[src/rtl/qspi_ram_device.sv]
// Word-level front end to an SPI mode-0 serial SRAM: turns cache read/write/address
// requests into CMD/ADDR/DATA frames on io0/io1, streaming sequential words while possible.
module qspi_ram_device #(
  parameter int INIT_DELAY      = 256,
  parameter int DESELECT_CYCLES = 4
) (
  input  logic        clk,
  input  logic        rst_n,
  input  logic [3:0]  clockScale,
  input  logic        qspi_enable,
  input  logic        qspi_interruptOperation,
  input  logic [23:0] qspi_address,
  input  logic        qspi_changeAddress,
  input  logic        qspi_requestData,
  input  logic        qspi_storeData,
  input  logic [31:0] qspi_writeData,
  output logic [31:0] qspi_readData,
  output logic        qspi_wordComplete,
  output logic        qspi_initialised,
  output logic        qspi_busy,
  output logic        device_csb,
  output logic        device_sck,
  output logic        device_io0_we,
  output logic        device_io0_write,
  input  logic        device_io0_read,
  output logic        device_io1_we,
  output logic        device_io1_write,
  input  logic        device_io1_read
);

  typedef enum logic [2:0] {
    S_DISABLED, S_INIT_WAIT, S_IDLE, S_CMD, S_ADDR, S_DATA, S_HOLD, S_DESELECT
  } state_e;

  state_e      state_q, state_d;
  logic [15:0] cnt_q, cnt_d;
  logic [3:0]  div_q, div_d;
  logic [3:0]  scale_q, scale_d;
  logic [5:0]  bit_q, bit_d;
  logic        sck_q, sck_d;
  logic        csb_q, csb_d;
  logic        io0_q, io0_d;
  logic [23:0] addr_q, addr_d;
  logic [23:0] xaddr_q, xaddr_d;
  logic        pend_q, pend_d;
  logic        dir_q, dir_d;
  logic [31:0] wdata_q, wdata_d;
  logic [31:0] rx_q, rx_d;
  logic [31:0] rdata_q, rdata_d;
  logic        wc_q, wc_d;
  logic        init_q, init_d;

  logic        req_any, req_dir, go_desel;
  logic [5:0]  bit_nx;
  logic [63:0] frame;
  logic        unused_io0;

  assign unused_io0 = device_io0_read;
  assign req_any    = qspi_requestData | qspi_storeData;
  // dir: 1 = write; a simultaneous read request takes priority
  assign req_dir    = ~qspi_requestData;
  assign bit_nx     = bit_q + 6'd1;

  // Whole transaction as it appears on io0; bit n of the wire is frame[63-n] == frame[~n]
  always_comb begin
    frame = {dir_q ? 8'h02 : 8'h03, xaddr_q,
             dir_q ? {wdata_q[7:0], wdata_q[15:8], wdata_q[23:16], wdata_q[31:24]} : 32'h0};
  end

  always_comb begin
    state_d  = state_q;
    cnt_d    = cnt_q;
    div_d    = div_q;
    scale_d  = scale_q;
    bit_d    = bit_q;
    sck_d    = sck_q;
    csb_d    = csb_q;
    io0_d    = io0_q;
    addr_d   = addr_q;
    xaddr_d  = xaddr_q;
    pend_d   = pend_q;
    dir_d    = dir_q;
    wdata_d  = wdata_q;
    rx_d     = rx_q;
    rdata_d  = rdata_q;
    wc_d     = 1'b0;
    init_d   = init_q;
    go_desel = 1'b0;

    if (qspi_changeAddress) begin
      addr_d = {qspi_address[23:2], 2'b00};
      pend_d = 1'b1;
    end

    if (!qspi_enable) begin
      state_d = S_DISABLED;
      csb_d   = 1'b1;
      sck_d   = 1'b0;
      io0_d   = 1'b0;
      div_d   = '0;
      init_d  = 1'b0;
    end else begin
      case (state_q)
        S_DISABLED: begin
          state_d = S_INIT_WAIT;
          cnt_d   = '0;
        end
        S_INIT_WAIT: begin
          cnt_d = cnt_q + 16'd1;
          if (cnt_q >= 16'(INIT_DELAY - 2)) begin
            state_d = S_IDLE;
            init_d  = 1'b1;
          end
        end
        S_IDLE: begin
          if (req_any) begin
            state_d = S_CMD;
            dir_d   = req_dir;
            wdata_d = qspi_writeData;
            scale_d = clockScale;
            xaddr_d = addr_d;
            pend_d  = 1'b0;
            csb_d   = 1'b0;
            sck_d   = 1'b0;
            div_d   = '0;
            bit_d   = '0;
            io0_d   = 1'b0;
          end
        end
        S_CMD, S_ADDR, S_DATA: begin
          if (qspi_interruptOperation) begin
            go_desel = 1'b1;
          end else if (div_q != scale_q) begin
            div_d = div_q + 4'd1;
          end else begin
            div_d = '0;
            if (!sck_q) begin
              sck_d = 1'b1;
              if (state_q == S_DATA && !dir_q) rx_d = {rx_q[30:0], device_io1_read};
            end else begin
              sck_d = 1'b0;
              bit_d = bit_nx;
              io0_d = frame[~bit_nx];
              if (bit_q == 6'd7) begin
                state_d = S_ADDR;
              end else if (bit_q == 6'd31) begin
                state_d = S_DATA;
              end else if (bit_q == 6'd63) begin
                state_d = S_HOLD;
                wc_d    = 1'b1;
                io0_d   = 1'b0;
                if (!dir_q) rdata_d = {rx_q[7:0], rx_q[15:8], rx_q[23:16], rx_q[31:24]};
                // A new address latched during the word wins over the increment
                if (!pend_q && !qspi_changeAddress) begin
                  addr_d = addr_q + 24'd4;
                  if (addr_q == 24'hFFFFFC) pend_d = 1'b1;
                end
              end
            end
          end
        end
        S_HOLD: begin
          if (qspi_interruptOperation || pend_q || qspi_changeAddress) begin
            go_desel = 1'b1;
          end else if (req_any) begin
            if (req_dir != dir_q) begin
              go_desel = 1'b1;
            end else begin
              state_d = S_DATA;
              wdata_d = qspi_writeData;
              bit_d   = 6'd32;
              div_d   = '0;
              sck_d   = 1'b0;
              io0_d   = req_dir ? qspi_writeData[7] : 1'b0;
            end
          end
        end
        S_DESELECT: begin
          cnt_d = cnt_q + 16'd1;
          // The IDLE cycle that follows also keeps csb high, completing the minimum gap
          if (cnt_q >= 16'(DESELECT_CYCLES - 2)) state_d = S_IDLE;
        end
        default: state_d = S_DISABLED;
      endcase
    end

    if (go_desel) begin
      state_d = S_DESELECT;
      cnt_d   = '0;
      csb_d   = 1'b1;
      sck_d   = 1'b0;
      io0_d   = 1'b0;
      div_d   = '0;
    end
  end

  always_ff @(posedge clk or negedge rst_n) begin
    if (!rst_n) begin
      state_q <= S_DISABLED;
      cnt_q   <= '0;
      div_q   <= '0;
      scale_q <= '0;
      bit_q   <= '0;
      sck_q   <= 1'b0;
      csb_q   <= 1'b1;
      io0_q   <= 1'b0;
      addr_q  <= '0;
      xaddr_q <= '0;
      pend_q  <= 1'b0;
      dir_q   <= 1'b0;
      wdata_q <= '0;
      rx_q    <= '0;
      rdata_q <= '0;
      wc_q    <= 1'b0;
      init_q  <= 1'b0;
    end else begin
      state_q <= state_d;
      cnt_q   <= cnt_d;
      div_q   <= div_d;
      scale_q <= scale_d;
      bit_q   <= bit_d;
      sck_q   <= sck_d;
      csb_q   <= csb_d;
      io0_q   <= io0_d;
      addr_q  <= addr_d;
      xaddr_q <= xaddr_d;
      pend_q  <= pend_d;
      dir_q   <= dir_d;
      wdata_q <= wdata_d;
      rx_q    <= rx_d;
      rdata_q <= rdata_d;
      wc_q    <= wc_d;
      init_q  <= init_d;
    end
  end

  assign qspi_readData     = rdata_q;
  assign qspi_wordComplete = wc_q;
  assign qspi_initialised  = init_q;
  assign qspi_busy         = state_q inside {S_INIT_WAIT, S_CMD, S_ADDR, S_DATA, S_DESELECT};
  assign device_csb        = csb_q;
  assign device_sck        = sck_q;
  assign device_io0_we     = ~csb_q;
  assign device_io0_write  = io0_q;
  assign device_io1_we     = 1'b0;
  assign device_io1_write  = 1'b0;

endmodule
[config.mk]
export PLATFORM = asap7
export DESIGN_NAME = qspi_ram_device
export DESIGN_NICKNAME = d
export VERILOG_FILES = /design/src/rtl/qspi_ram_device.sv
export SDC_FILE = /design/constraint.sdc
export NUM_CORES = 1
export LEC_CHECK = 0
export BUFFER_PORTS_ARGS = -buffer_cell BUFx4_ASAP7_75t_R
export CAP_MARGIN = 20
export CORE_ASPECT_RATIO = 2
export CORE_MARGIN = 2.5
export CORE_UTILIZATION = 54
export CORNER = BC
export DETAILED_ROUTE_END_ITERATION = 8
export PLACE_DENSITY = 0.78
export RECOVER_POWER = 50
export SLEW_MARGIN = 0
export SYNTH_ARGS = -nofsm -noshare
export SYNTH_HDL_FRONTEND = slang
export SYNTH_SLANG_ARGS = --single-unit
[constraint.sdc]
# times in ps, capacitances in fF
create_clock -name clk -period 250 [get_ports clk]
set_clock_uncertainty 10 [all_clocks]
set_input_delay 12.5 -clock clk [delete_from_list [all_inputs] [get_ports clk]]
set_output_delay 12.5 -clock clk [all_outputs]
set_load 10 [all_outputs]
==> out/metrics.csv, run 1 <==
metric;value;unit
status;finished with violations;
failing checks;setup timing;
row count;85;
final hold vios;0;
Worst Setup End Kind;register;
Layout Nets;1664;
Tot Pwr;0.00475;W
CP max FO;4;
HP Class;in2reg;
Critical Path RT;285;ps
Final WS setup;-8.24;ps
Max Cap Violations;0;
Num CTS Buffers;17;
router iterations before antenna repair;4;
ys async rst share;100;%
CTS tree;built;
Syn Area/Cell;0.144;µm²
gr ovfl total;0;
ant diodes;0;
Synth Cell Area;148;µm²
max-slew violations;0;
DP Cell Count;1495;
die width;16.7;µm
Slowest cell on crit path;DFFASRHQNx1;
Clock Tree Buf Depth;2;
Root Driver;BUFx8;
Synth top area share;47.2;%
Worst path max stage delay;43;ps
unrepaired setup endpoints after global routing;true;
Peak Freq;3.87;GHz
Layout Cells excl Fill;1778;
drt first-iter violations;301;
DR vias/cell;6.72;
vias in the first global route;11393;
Total GRT Usage;9.11;%
Yosys warnings;1;
dpl hpwl;2440;µm
flop2flop setup slack;-8;ps
Routed WL per cell;2.01;µm
Die H;28.4;µm
#FFs+latches synth;184;
commonest non-fill, non-tap cell in the layout;BUFx2;
area of the die;474;µm²
reg2reg path depth;7;
fin util;75.9;%
Synth area leaders;DFFASRHQNx1 47%, NAND2x1 7.0%, OA21x2 6.0%;
Cells after Synth;1024;
sequential-to-total area share from yosys stat;47.2;%
synth-to-layout area growth;36.7;%
core footprint;266;µm²
Reg-to-Reg End;cnt_q[12]$_DFFE_PN0P_;
Routed Antenna Nets;0;
first-pass GRT wire length;5670;µm
worst-skew pair later-pin latency;63;ps
Clk pin slew, worst setup/hold paths;16;ps
RePlAce Congestion;0.606;
Yosys top cell by area;DFFASRHQNx1;
Top FF cell, synth;DFFASRHQNx1;
Startpoint Class;register;
CP cell instances;OR4x1, OR4x2, OR4x2, OR2x6, OR3x4, XOR2x2, AND2x4;
largest net degree at the start of global routing;48;
Cell variety after synth;45;
Port Buf Inserts;104;
fillers;1215;
capture point of the critical path;cnt_q[12]$_DFFE_PN0P_;
layout cell share with drive strength beyond 1;44.3;%
CP Class;reg2reg;
worst vdd ir;9.17;mV
drt total wl;3580;µm
# IOs;110;
vias;11950;
drt drc;0;
clk sink count;184;
Starting Density;55.5;%
commonest non-fill, non-tap cells in the layout;238 x BUFx2, 184 x DFFASRHQNx1, 184 x TIEHIx1;
H-tree depth;4;
worst relative slew slack;40.8;%
P_leak;116;nW
fin crit period;258;ps
crit path DAT;294;ps
Least-Margin Pin Slew;189;ps
final period utilization;103;%
final setup vio count;2;
most frequent CP cell;OR4x2;
worst r2r src;cnt_q[4]$_DFFE_PN0P_;
power density cells;23500;nW/µm²
launch point of the worst path;cnt_q[4]$_DFFE_PN0P_;
-- state kept, by name, summed over array words and instances, names as in the netlist, 6 cells and up --
register       cells
xaddr_q           24
addr_q            24
cnt_q             16
bit_q              6
rx_q              32
wdata_q           32
qspi_readData     32
-- layout make-up --
| type | count | area, µm² | area share, % |
|---|---|---|---|
| clock buffer | 19 | 5.77 | 2.86 |
| clock inverter | 13 | 2.65 | 1.31 |
| inverter | 95 | 4.29 | 2.12 |
| multi-input combinational | 675 | 69.5 | 34.4 |
| sequential | 184 | 69.8 | 34.5 |
| tap | 170 | 4.96 | 2.45 |
| tie | 186 | 8.14 | 4.03 |
| timing repair buffer | 436 | 37.1 | 18.3 |
-- worst min-delay path by stage --
stage,startpoint,to,slack [ps],cells past startpoint
6_report,qspi_address[19],addr_q[19]$_DFF_PN0_,1,5
5_1_grt,qspi_address[6],xaddr_q[6]$_DFFE_PN0P_,3,5
4_1_cts,qspi_changeAddress,addr_q[0]$_DFFE_PN0P_,1,4
3_5_place_dp,rst_n,rx_q[27]$_DFFE_PN0P_,15,1
3_3_place_gp,rst_n,qspi_readData[3]$_DFFE_PN0P_,17,1
2_1_floorplan,rst_n,device_csb$_DFFE_PN1P_,-23,0
-- logic make-up (layout without fill, tap and decap cells) --
kind of cell	count (synthesis)	count (layout)	share of synthesized area (%)
AND/OR/NAND/NOR	332	332	20.5
AO/OA/AOI/OAI	327	328	24.3
flip-flops	184	184	47.2
buffers and inverters	164	563	6.32
XOR/XNOR	15	15	1.63
other	2	186	0.0592
-- what timing repair did --
action | CTS | global route
resized for setup | 3 | 19
endpoints found under the hold margin | 199 | 0
pin swaps | 4 | 20
hold buffers | 233 | 0
cloned | 0 | 4
setup endpoints to repair | 6 | 86
setup buffers | 1 | 13
-- critical path, delay by kind of cell, from the launching register on --
kind	cells	cell delay (ps)
AND/OR/NAND/NOR	6	163
flip-flops	1	43
XOR/XNOR	1	25
-- cells in the mapped netlist (8+ instances only) --
library cell	n
DFFASRHQNx1	184
NAND2x1	118
INVx1	95
OA21x2	87
AO21x1	82
BUFx2	58
AND3x1	57
OA211x2	52
AOI21x1	48
OR3x1	38
AND2x2	25
NOR2x1	25
OR2x2	25
OAI21x1	15
OR4x1	12
BUFx3	11
AND4x1	10
OAI22x1	10
AO32x1	9
XNOR2x2	8
-- layer usage --
metal | routed length [µm] | vias up | global-route usage (%)
M7 | 0 | - | 0
M6 | 0 | 0 | 0
M5 | 117 | 0 | 2.67
M4 | 333 | 100 | 2.60
M3 | 2060 | 729 | 21.6
M2 | 1070 | 6625 | 16.9
M1 | - | 4496 | -
-- power breakdown --
| group | internal [W] | switching [W] |
|---|---|---|
| logic | 0.00107 | 0.00101 |
| clock network | 0.000710 | 0.000528 |
| registers | 0.00124 | 0.000186 |
| total | 0.00302 | 0.00173 |
-- stage by stage --
stage	cell area [µm²]	TNS, ps	hold slack [ps]	setup WS [ps]
after CTS	200	-8.99	1.02	-5.66
after detailed placement	174	-3.77	14.9	-3.35
after global routing	202	-37.0	2.52	-11.9
final	202	-12.1	1.39	-8.24
after floorplan	156	-52.1	-23.3	-19.0
after global placement	174	-3.11	17.3	-3.03
Note: power is estimated with default switching activity, not from simulation.
==> inputs of run 2 (changes only) <==
--- a/config.mk
+++ b/config.mk
@@ -14,2 +14,3 @@
 export DETAILED_ROUTE_END_ITERATION = 8
+export GPL_TIMING_DRIVEN = 1
 export PLACE_DENSITY = 0.78
==> constraint.sdc (replaced) <==
# times in ps, capacitances in fF
create_clock -name clk -period 250 [get_ports clk]
set_clock_uncertainty 10 [all_clocks]
set_input_delay 37.5 -clock clk [delete_from_list [all_inputs] [get_ports clk]]
set_output_delay 37.5 -clock clk [all_outputs]
set_load 10 [all_outputs]
==> run 2 against run 1 <==
  * The run still ends with setup timing unresolved
  * Combinational power down 3%
  * Non-clock buffer count down 119
  * Final cell count down 6.7%
  * Worst setup slack better by 1.7 ps
  * Power down 2.6%
  * Sequential power about the same
  * Clock-buffer cell count down 1
  * Final area down 4.6%
  * Clock power down 5%
  * Utilization down 3.5 points
  * Die area unchanged
  * Critical path type unchanged
==> out/metrics.csv, run 2 (synthesized netlist as in run 1, its figures left out) <==
metric;value;unit;change
status;finished with violations;;unchanged
failing checks;setup timing;;unchanged
dpl hpwl;2470;µm;was 2440 µm
worst-skew pair later-pin latency;65;ps;was 63 ps
M2 Wirelength;1000;µm;was 1070 µm
die width;16.7;µm;unchanged
layout cell share with drive strength beyond 1;39.4;%;was 44.3%
clk sink count;184;;unchanged
post-layout instance area;193;µm²;was 202 µm²
HP Class;in2reg;;unchanged
power density cells;24000;nW/µm²;was 23500 nW/µm²
Peak Freq;3.90;GHz;was 3.87 GHz
core footprint;266;µm²;unchanged
final setup vio count;2;;unchanged
router iterations before antenna repair;4;;unchanged
final hold vios;0;;unchanged
row count;85;;unchanged
DR vias/cell;6.72;;about the same
largest net degree at the start of global routing;54;;was 48
vias;11155;;was 11950
Starting Density;55.5;%;unchanged
drt drc;0;;unchanged
Layout Nets;1545;;was 1664
P_leak;110;nW;was 116 nW
DP Cell Count;1506;;was 1495
Clock Tree Buf Depth;2;;unchanged
commonest non-fill, non-tap cells in the layout;184 x DFFASRHQNx1, 184 x TIEHIx1, 118 x NAND2x1;;was 238 x BUFx2, 184 x DFFASRHQNx1, 184 x TIEHIx1
drt total wl;3280;µm;was 3580 µm
area of the die;474;µm²;unchanged
Die H;28.4;µm;unchanged
RePlAce Congestion;0.582;;was 0.606
Root Driver;BUFx8;;unchanged
Placement Cell Area;176;µm²;was 174 µm²
# IOs;110;;unchanged
drt first-iter violations;289;;was 301
Final WS setup;-6.55;ps;was -8.24 ps
Slowest cell on crit path;DFFASRHQNx1;;unchanged
CTS tree;built;;unchanged
Critical Path RT;284;ps;was 285 ps
Routed WL per cell;1.98;µm;was 2.01 µm
gr ovfl total;0;;unchanged
synth-to-layout area growth;30.4;%;was 36.7%
crit path DAT;291;ps;was 294 ps
worst vdd ir;8.80;mV;was 9.17 mV
Worst path max stage delay;43;ps;about the same
Port Buf Inserts;104;;unchanged
Routed Antenna Nets;0;;unchanged
flop2flop setup slack;-7;ps;was -8 ps
ant diodes;0;;unchanged
Clk pin slew, worst setup/hold paths;11;ps;was 16 ps
unrepaired setup endpoints after global routing;true;;unchanged
H-tree depth;4;;unchanged
Least-Margin Pin Slew;193;ps;was 189 ps
Num CTS Buffers;17;;unchanged
Worst Setup End Kind;register;;unchanged
Layout Cells excl Fill;1659;;was 1778
Startpoint Class;register;;unchanged
vias in the first global route;10460;;was 11393
CP Class;reg2reg;;unchanged
worst relative slew slack;39.6;%;was 40.8%
CP cell instances;OR4x1, OR4x2, OR4x2, OR2x6, OR3x4, XOR2x2, AND2x4;;unchanged
final period utilization;103;%;about the same
first-pass GRT wire length;5170;µm;was 5670 µm
DR WL M3;1860;µm;was 2060 µm
Total GRT Usage;8.38;%;was 9.11%
max-slew violations;0;;unchanged
fin crit period;257;ps;was 258 ps
most frequent CP cell;OR4x2;;unchanged
Max Cap Violations;0;;unchanged
Routed M4 length;296;µm;was 333 µm
CP max FO;3;;was 4
[run 2: layout make-up]
class,count,area [µm²]
multi-input cells,675,69.1
well taps,170,4.96
fillers,1369,73.7
clock inverters,14,2.22
clock buffers,18,5.48
flip-flops and latches,184,69.8
inverters,95,4.21
tie cells,186,8.14
repair buffers,317,28.8
[run 2: critical path, delay by kind of cell, from the launching register on]
| kind | cells | cell delay, ps |
|---|---|---|
| xor+xnor | 1 | 25 |
| flops | 1 | 43 |
| simple gates | 6 | 162 |
[run 2: routing by layer]
layer | track usage (%) | part of all wire, %
M2 | 15.3 | 30
M3 | 19.5 | 57
M4 | 2.88 | 9.0
M5 | 2.67 | 3.9
M6 | 0 | 0
M7 | 0 | 0
[run 2: path summary, 6_finish.rpt]
| path | start | end | depth (start not counted) |
|---|---|---|---|
| worst max register to register | cnt_q[4]$_DFFE_PN0P_ | cnt_q[12]$_DFFE_PN0P_ | 7 |
| worst max-delay path | cnt_q[4]$_DFFE_PN0P_ | cnt_q[12]$_DFFE_PN0P_ | 7 |
| min in group asynchronous | rst_n | rx_q[19]$_DFFE_PN0P_ | 3 |
| worst min register to register | xaddr_q[19]$_DFFE_PN0P_ | xaddr_q[19]$_DFFE_PN0P_ | 1 |
| max in group asynchronous | rst_n | addr_q[13]$_DFF_PN0_ | 4 |
| worst min-delay path | qspi_address[19] | addr_q[19]$_DFF_PN0_ | 3 |
[run 2: timing repair]
action                                  in CTS  in global routing
cloned                                       0                  1
pin swaps                                    4                 12
endpoints found under the hold margin      108                  0
setup buffers                                1                 14
hold buffers                               105                  0
resized for setup                            4                  9
endpoints found under the setup margin       7                 36
[run 2: power breakdown]
| group | total [W] | switching (W) | internal, W |
|---|---|---|---|
| Combinational | 0.00202 | 0.000988 | 0.00103 |
| Sequential | 0.00142 | 0.000175 | 0.00125 |
| Clock | 0.00118 | 0.000512 | 0.000671 |
| Total | 0.00462 | 0.00168 | 0.00295 |
[run 2: per-stage QoR]
stage                     total power, W  utilization [%]  hold slack [ps]  worst slack, ps  setup TNS (ps)
final                            0.00462             72.3             1.94            -6.55           -8.38
after global routing             0.00475             72.3             1.60            -10.7           -22.5
after CTS                        0.00456             71.8            0.308            -5.68           -6.44
after detailed placement         0.00334             65.9             30.5            -6.20           -10.1
after global placement           0.00332             65.9             29.4            -4.61           -7.19
after floorplan                  0.00297                -             1.71            -19.0           -52.1
==> inputs of run 3 (changes only) <==
HOLD_SLACK_MARGIN = 3.0   (was default)
RECOVER_POWER = 100   (was 50)
REMOVE_ABC_BUFFERS = 1   (was default)
==> run 3 against run 2 <==
  * The run still ends with setup timing unresolved
  * Non-clock buffer count increased by 12
  * Critical path type unchanged
  * Critical path depth stayed put
  * Routed wire length rose by 1.1%
  * Worst hold slack improved by 5.0 ps
  * Critical endpoint unchanged
  * Flip-flop and latch count did not move
  * Sequential share of layout area up 0.11 points
  * Die area unchanged
==> out/metrics.csv, run 3 (synthesized netlist as in run 1, its figures left out) <==
metric;value;unit;change
worst relative slew slack;56.6;%;was 39.6%
failing checks;setup timing;;unchanged
NetSw;0.00168;W;about the same
largest net degree at the start of global routing;43;;was 54
Port Buf Inserts;104;;unchanged
status;finished with violations;;unchanged
clock network fraction of design power;25.6;%;about the same
HP Class;in2reg;;unchanged
CP max FO;3;;unchanged
ant diodes;0;;unchanged
fillers;1348;;was 1369
die width;16.7;µm;unchanged
P_leak;110;nW;about the same
DP Cell Count;1512;;was 1506
Total GRT Usage;8.44;%;was 8.38%
Critical Path RT;285;ps;was 284 ps
Logic pwr share;43.8;%;was 43.7%
DR WL M3;1850;µm;was 1860 µm
M2 Wirelength;1000;µm;about the same
Worst Setup End Kind;register;;unchanged
row count;85;;unchanged
Peak Freq;3.90;GHz;about the same
drt total wl;3320;µm;was 3280 µm
final setup vio count;29;;was 2
RePlAce Congestion;0.576;;was 0.582
Num CTS Buffers;17;;unchanged
Clk pin slew, worst setup/hold paths;11;ps;about the same
Startpoint Class;register;;unchanged
final hold vios;0;;unchanged
Root Driver;BUFx8;;unchanged
Least-Margin Pin Slew;139;ps;was 193 ps
Routed Antenna Nets;0;;unchanged
router iterations before antenna repair;4;;unchanged
# IOs;110;;unchanged
CP Class;reg2reg;;unchanged
Pint;0.00295;W;about the same
commonest non-fill, non-tap cells in the layout;184 x DFFASRHQNx1, 184 x TIEHIx1, 164 x BUFx2;;was 184 x DFFASRHQNx1, 184 x TIEHIx1, 118 x NAND2x1
post-layout instance area;192;µm²;was 193 µm²
Routed M4 length;330;µm;was 296 µm
Placement Cell Area;176;µm²;about the same
Routed WL per cell;1.99;µm;was 1.98 µm
drt first-iter violations;283;;was 289
Layout Nets;1556;;was 1545
Switching Share;36.3;%;was 36.2%
final period utilization;103;%;about the same
vias;11122;;was 11155
Final WS setup;-6.49;ps;was -6.55 ps
Clock Tree Buf Depth;2;;unchanged
vias in the first global route;10539;;was 10460
sequential power share;30.6;%;was 30.7%
Layout Cells excl Fill;1670;;was 1659
gr ovfl total;0;;unchanged
worst vdd ir;8.40;mV;was 8.80 mV
worst-skew pair later-pin latency;62;ps;was 65 ps
area of the die;474;µm²;unchanged
layout cell share with drive strength beyond 1;39.9;%;was 39.4%
crit path DAT;291;ps;about the same
Max Cap Violations;0;;unchanged
drt drc;0;;unchanged
power density cells;24100;nW/µm²;was 24000 nW/µm²
first-pass GRT wire length;5260;µm;was 5170 µm
Starting Density;55.5;%;unchanged
fin crit period;256;ps;was 257 ps
max-slew violations;0;;unchanged
DR vias/cell;6.66;;was 6.72
unrepaired setup endpoints after global routing;true;;unchanged
H-tree depth;4;;unchanged
synth-to-layout area growth;30.0;%;was 30.4%
core footprint;266;µm²;unchanged
clk sink count;184;;unchanged
dpl hpwl;2410;µm;was 2470 µm
CTS tree;built;;unchanged
Die H;28.4;µm;unchanged
## run 3: changes by cell type in the layout (fill, tap and decap cells not counted), moves of 3 or more
cell | previous run | this run
BUFx2 | 111 | 164
BUFx4 | 103 | 68
BUFx6f | 20 | 13
INVx5 | 4 | 7
## run 3: power groups by stage
stage	sequential [W]	clock [W]	combinational [W]
finish	0.00142	0.00119	0.00203
global route	0.00143	0.00123	0.00211
CTS	0.00142	0.00120	0.00198
detailed placement	0.00144	0	0.00193
global placement	0.00143	0	0.00191
floorplan	0.00153	0	0.00136
## run 3: worst paths after layout
| kind | slack [ps] | startpoint | to | depth (start not counted) |
|---|---|---|---|---|
| worst min register to register | 30 | addr_q[1]$_DFFE_PN0P_ | addr_q[1]$_DFFE_PN0P_ | 1 |
| worst min-delay path | 7 | qspi_address[10] | addr_q[10]$_DFF_PN0_ | 4 |
| worst max-delay path | -6 | cnt_q[4]$_DFFE_PN0P_ | cnt_q[12]$_DFFE_PN0P_ | 7 |
| worst max register to register | -6 | cnt_q[4]$_DFFE_PN0P_ | cnt_q[12]$_DFFE_PN0P_ | 7 |
| max in group asynchronous | 134 | rst_n | qspi_readData[19]$_DFFE_PN0P_ | 5 |
| min in group asynchronous | 12 | rst_n | xaddr_q[22]$_DFFE_PN0P_ | 4 |
## run 3: metal layers
| layer | share of wire (%) | track usage, % |
|---|---|---|
| M7 | 0 | 0 |
| M6 | 0 | 0 |
| M5 | 4.1 | 2.54 |
| M4 | 9.9 | 2.79 |
| M3 | 56 | 19.4 |
| M2 | 30 | 16.0 |
## run 3: repair_timing
| item | CTS | global route |
|---|---|---|
| endpoints found under the hold margin | 104 | 0 |
| cloned | 0 | 3 |
| setup endpoints to repair | 54 | 62 |
| setup buffers | 3 | 12 |
| pin swaps | 7 | 16 |
| hold buffers | 109 | 0 |
| gates resized for setup | 4 | 17 |
## run 3: layout make-up
class	count	area, µm²	share of cell area [%]
clock buffers	19	5.55	2.89
clock inverters	13	1.98	1.03
inverters	95	4.21	2.19
multi-input cells	674	68.9	35.9
flip-flops and latches	184	69.8	36.3
well taps	170	4.96	2.58
tie cells	186	8.14	4.23
repair buffers	329	28.6	14.9
## run 3: metrics by stage
step                      worst slack (ps)  hold WS (ps)  utilization (%)  TNS (ps)  total power [W]
after detailed placement             -9.59          29.4             66.1     -21.8          0.00336
after global placement               -8.39          29.2             66.1     -11.0          0.00335
final                                -6.49          6.91             72.1     -44.3          0.00463
after global routing                 -9.13          3.56             72.1      -275          0.00477
after CTS                            -4.44          5.08             72.0     -9.14          0.00460
after floorplan                       -209          1.71                -    -19650          0.00290
## run 3: worst max-delay path: stages (launching register included)
cell and delay, ps:
DFFASRHQNx1 43, OR4x1 34, OR4x2 32, OR4x2 31
OR2x6 20, OR3x4 32, XOR2x2 25, AND2x4 13
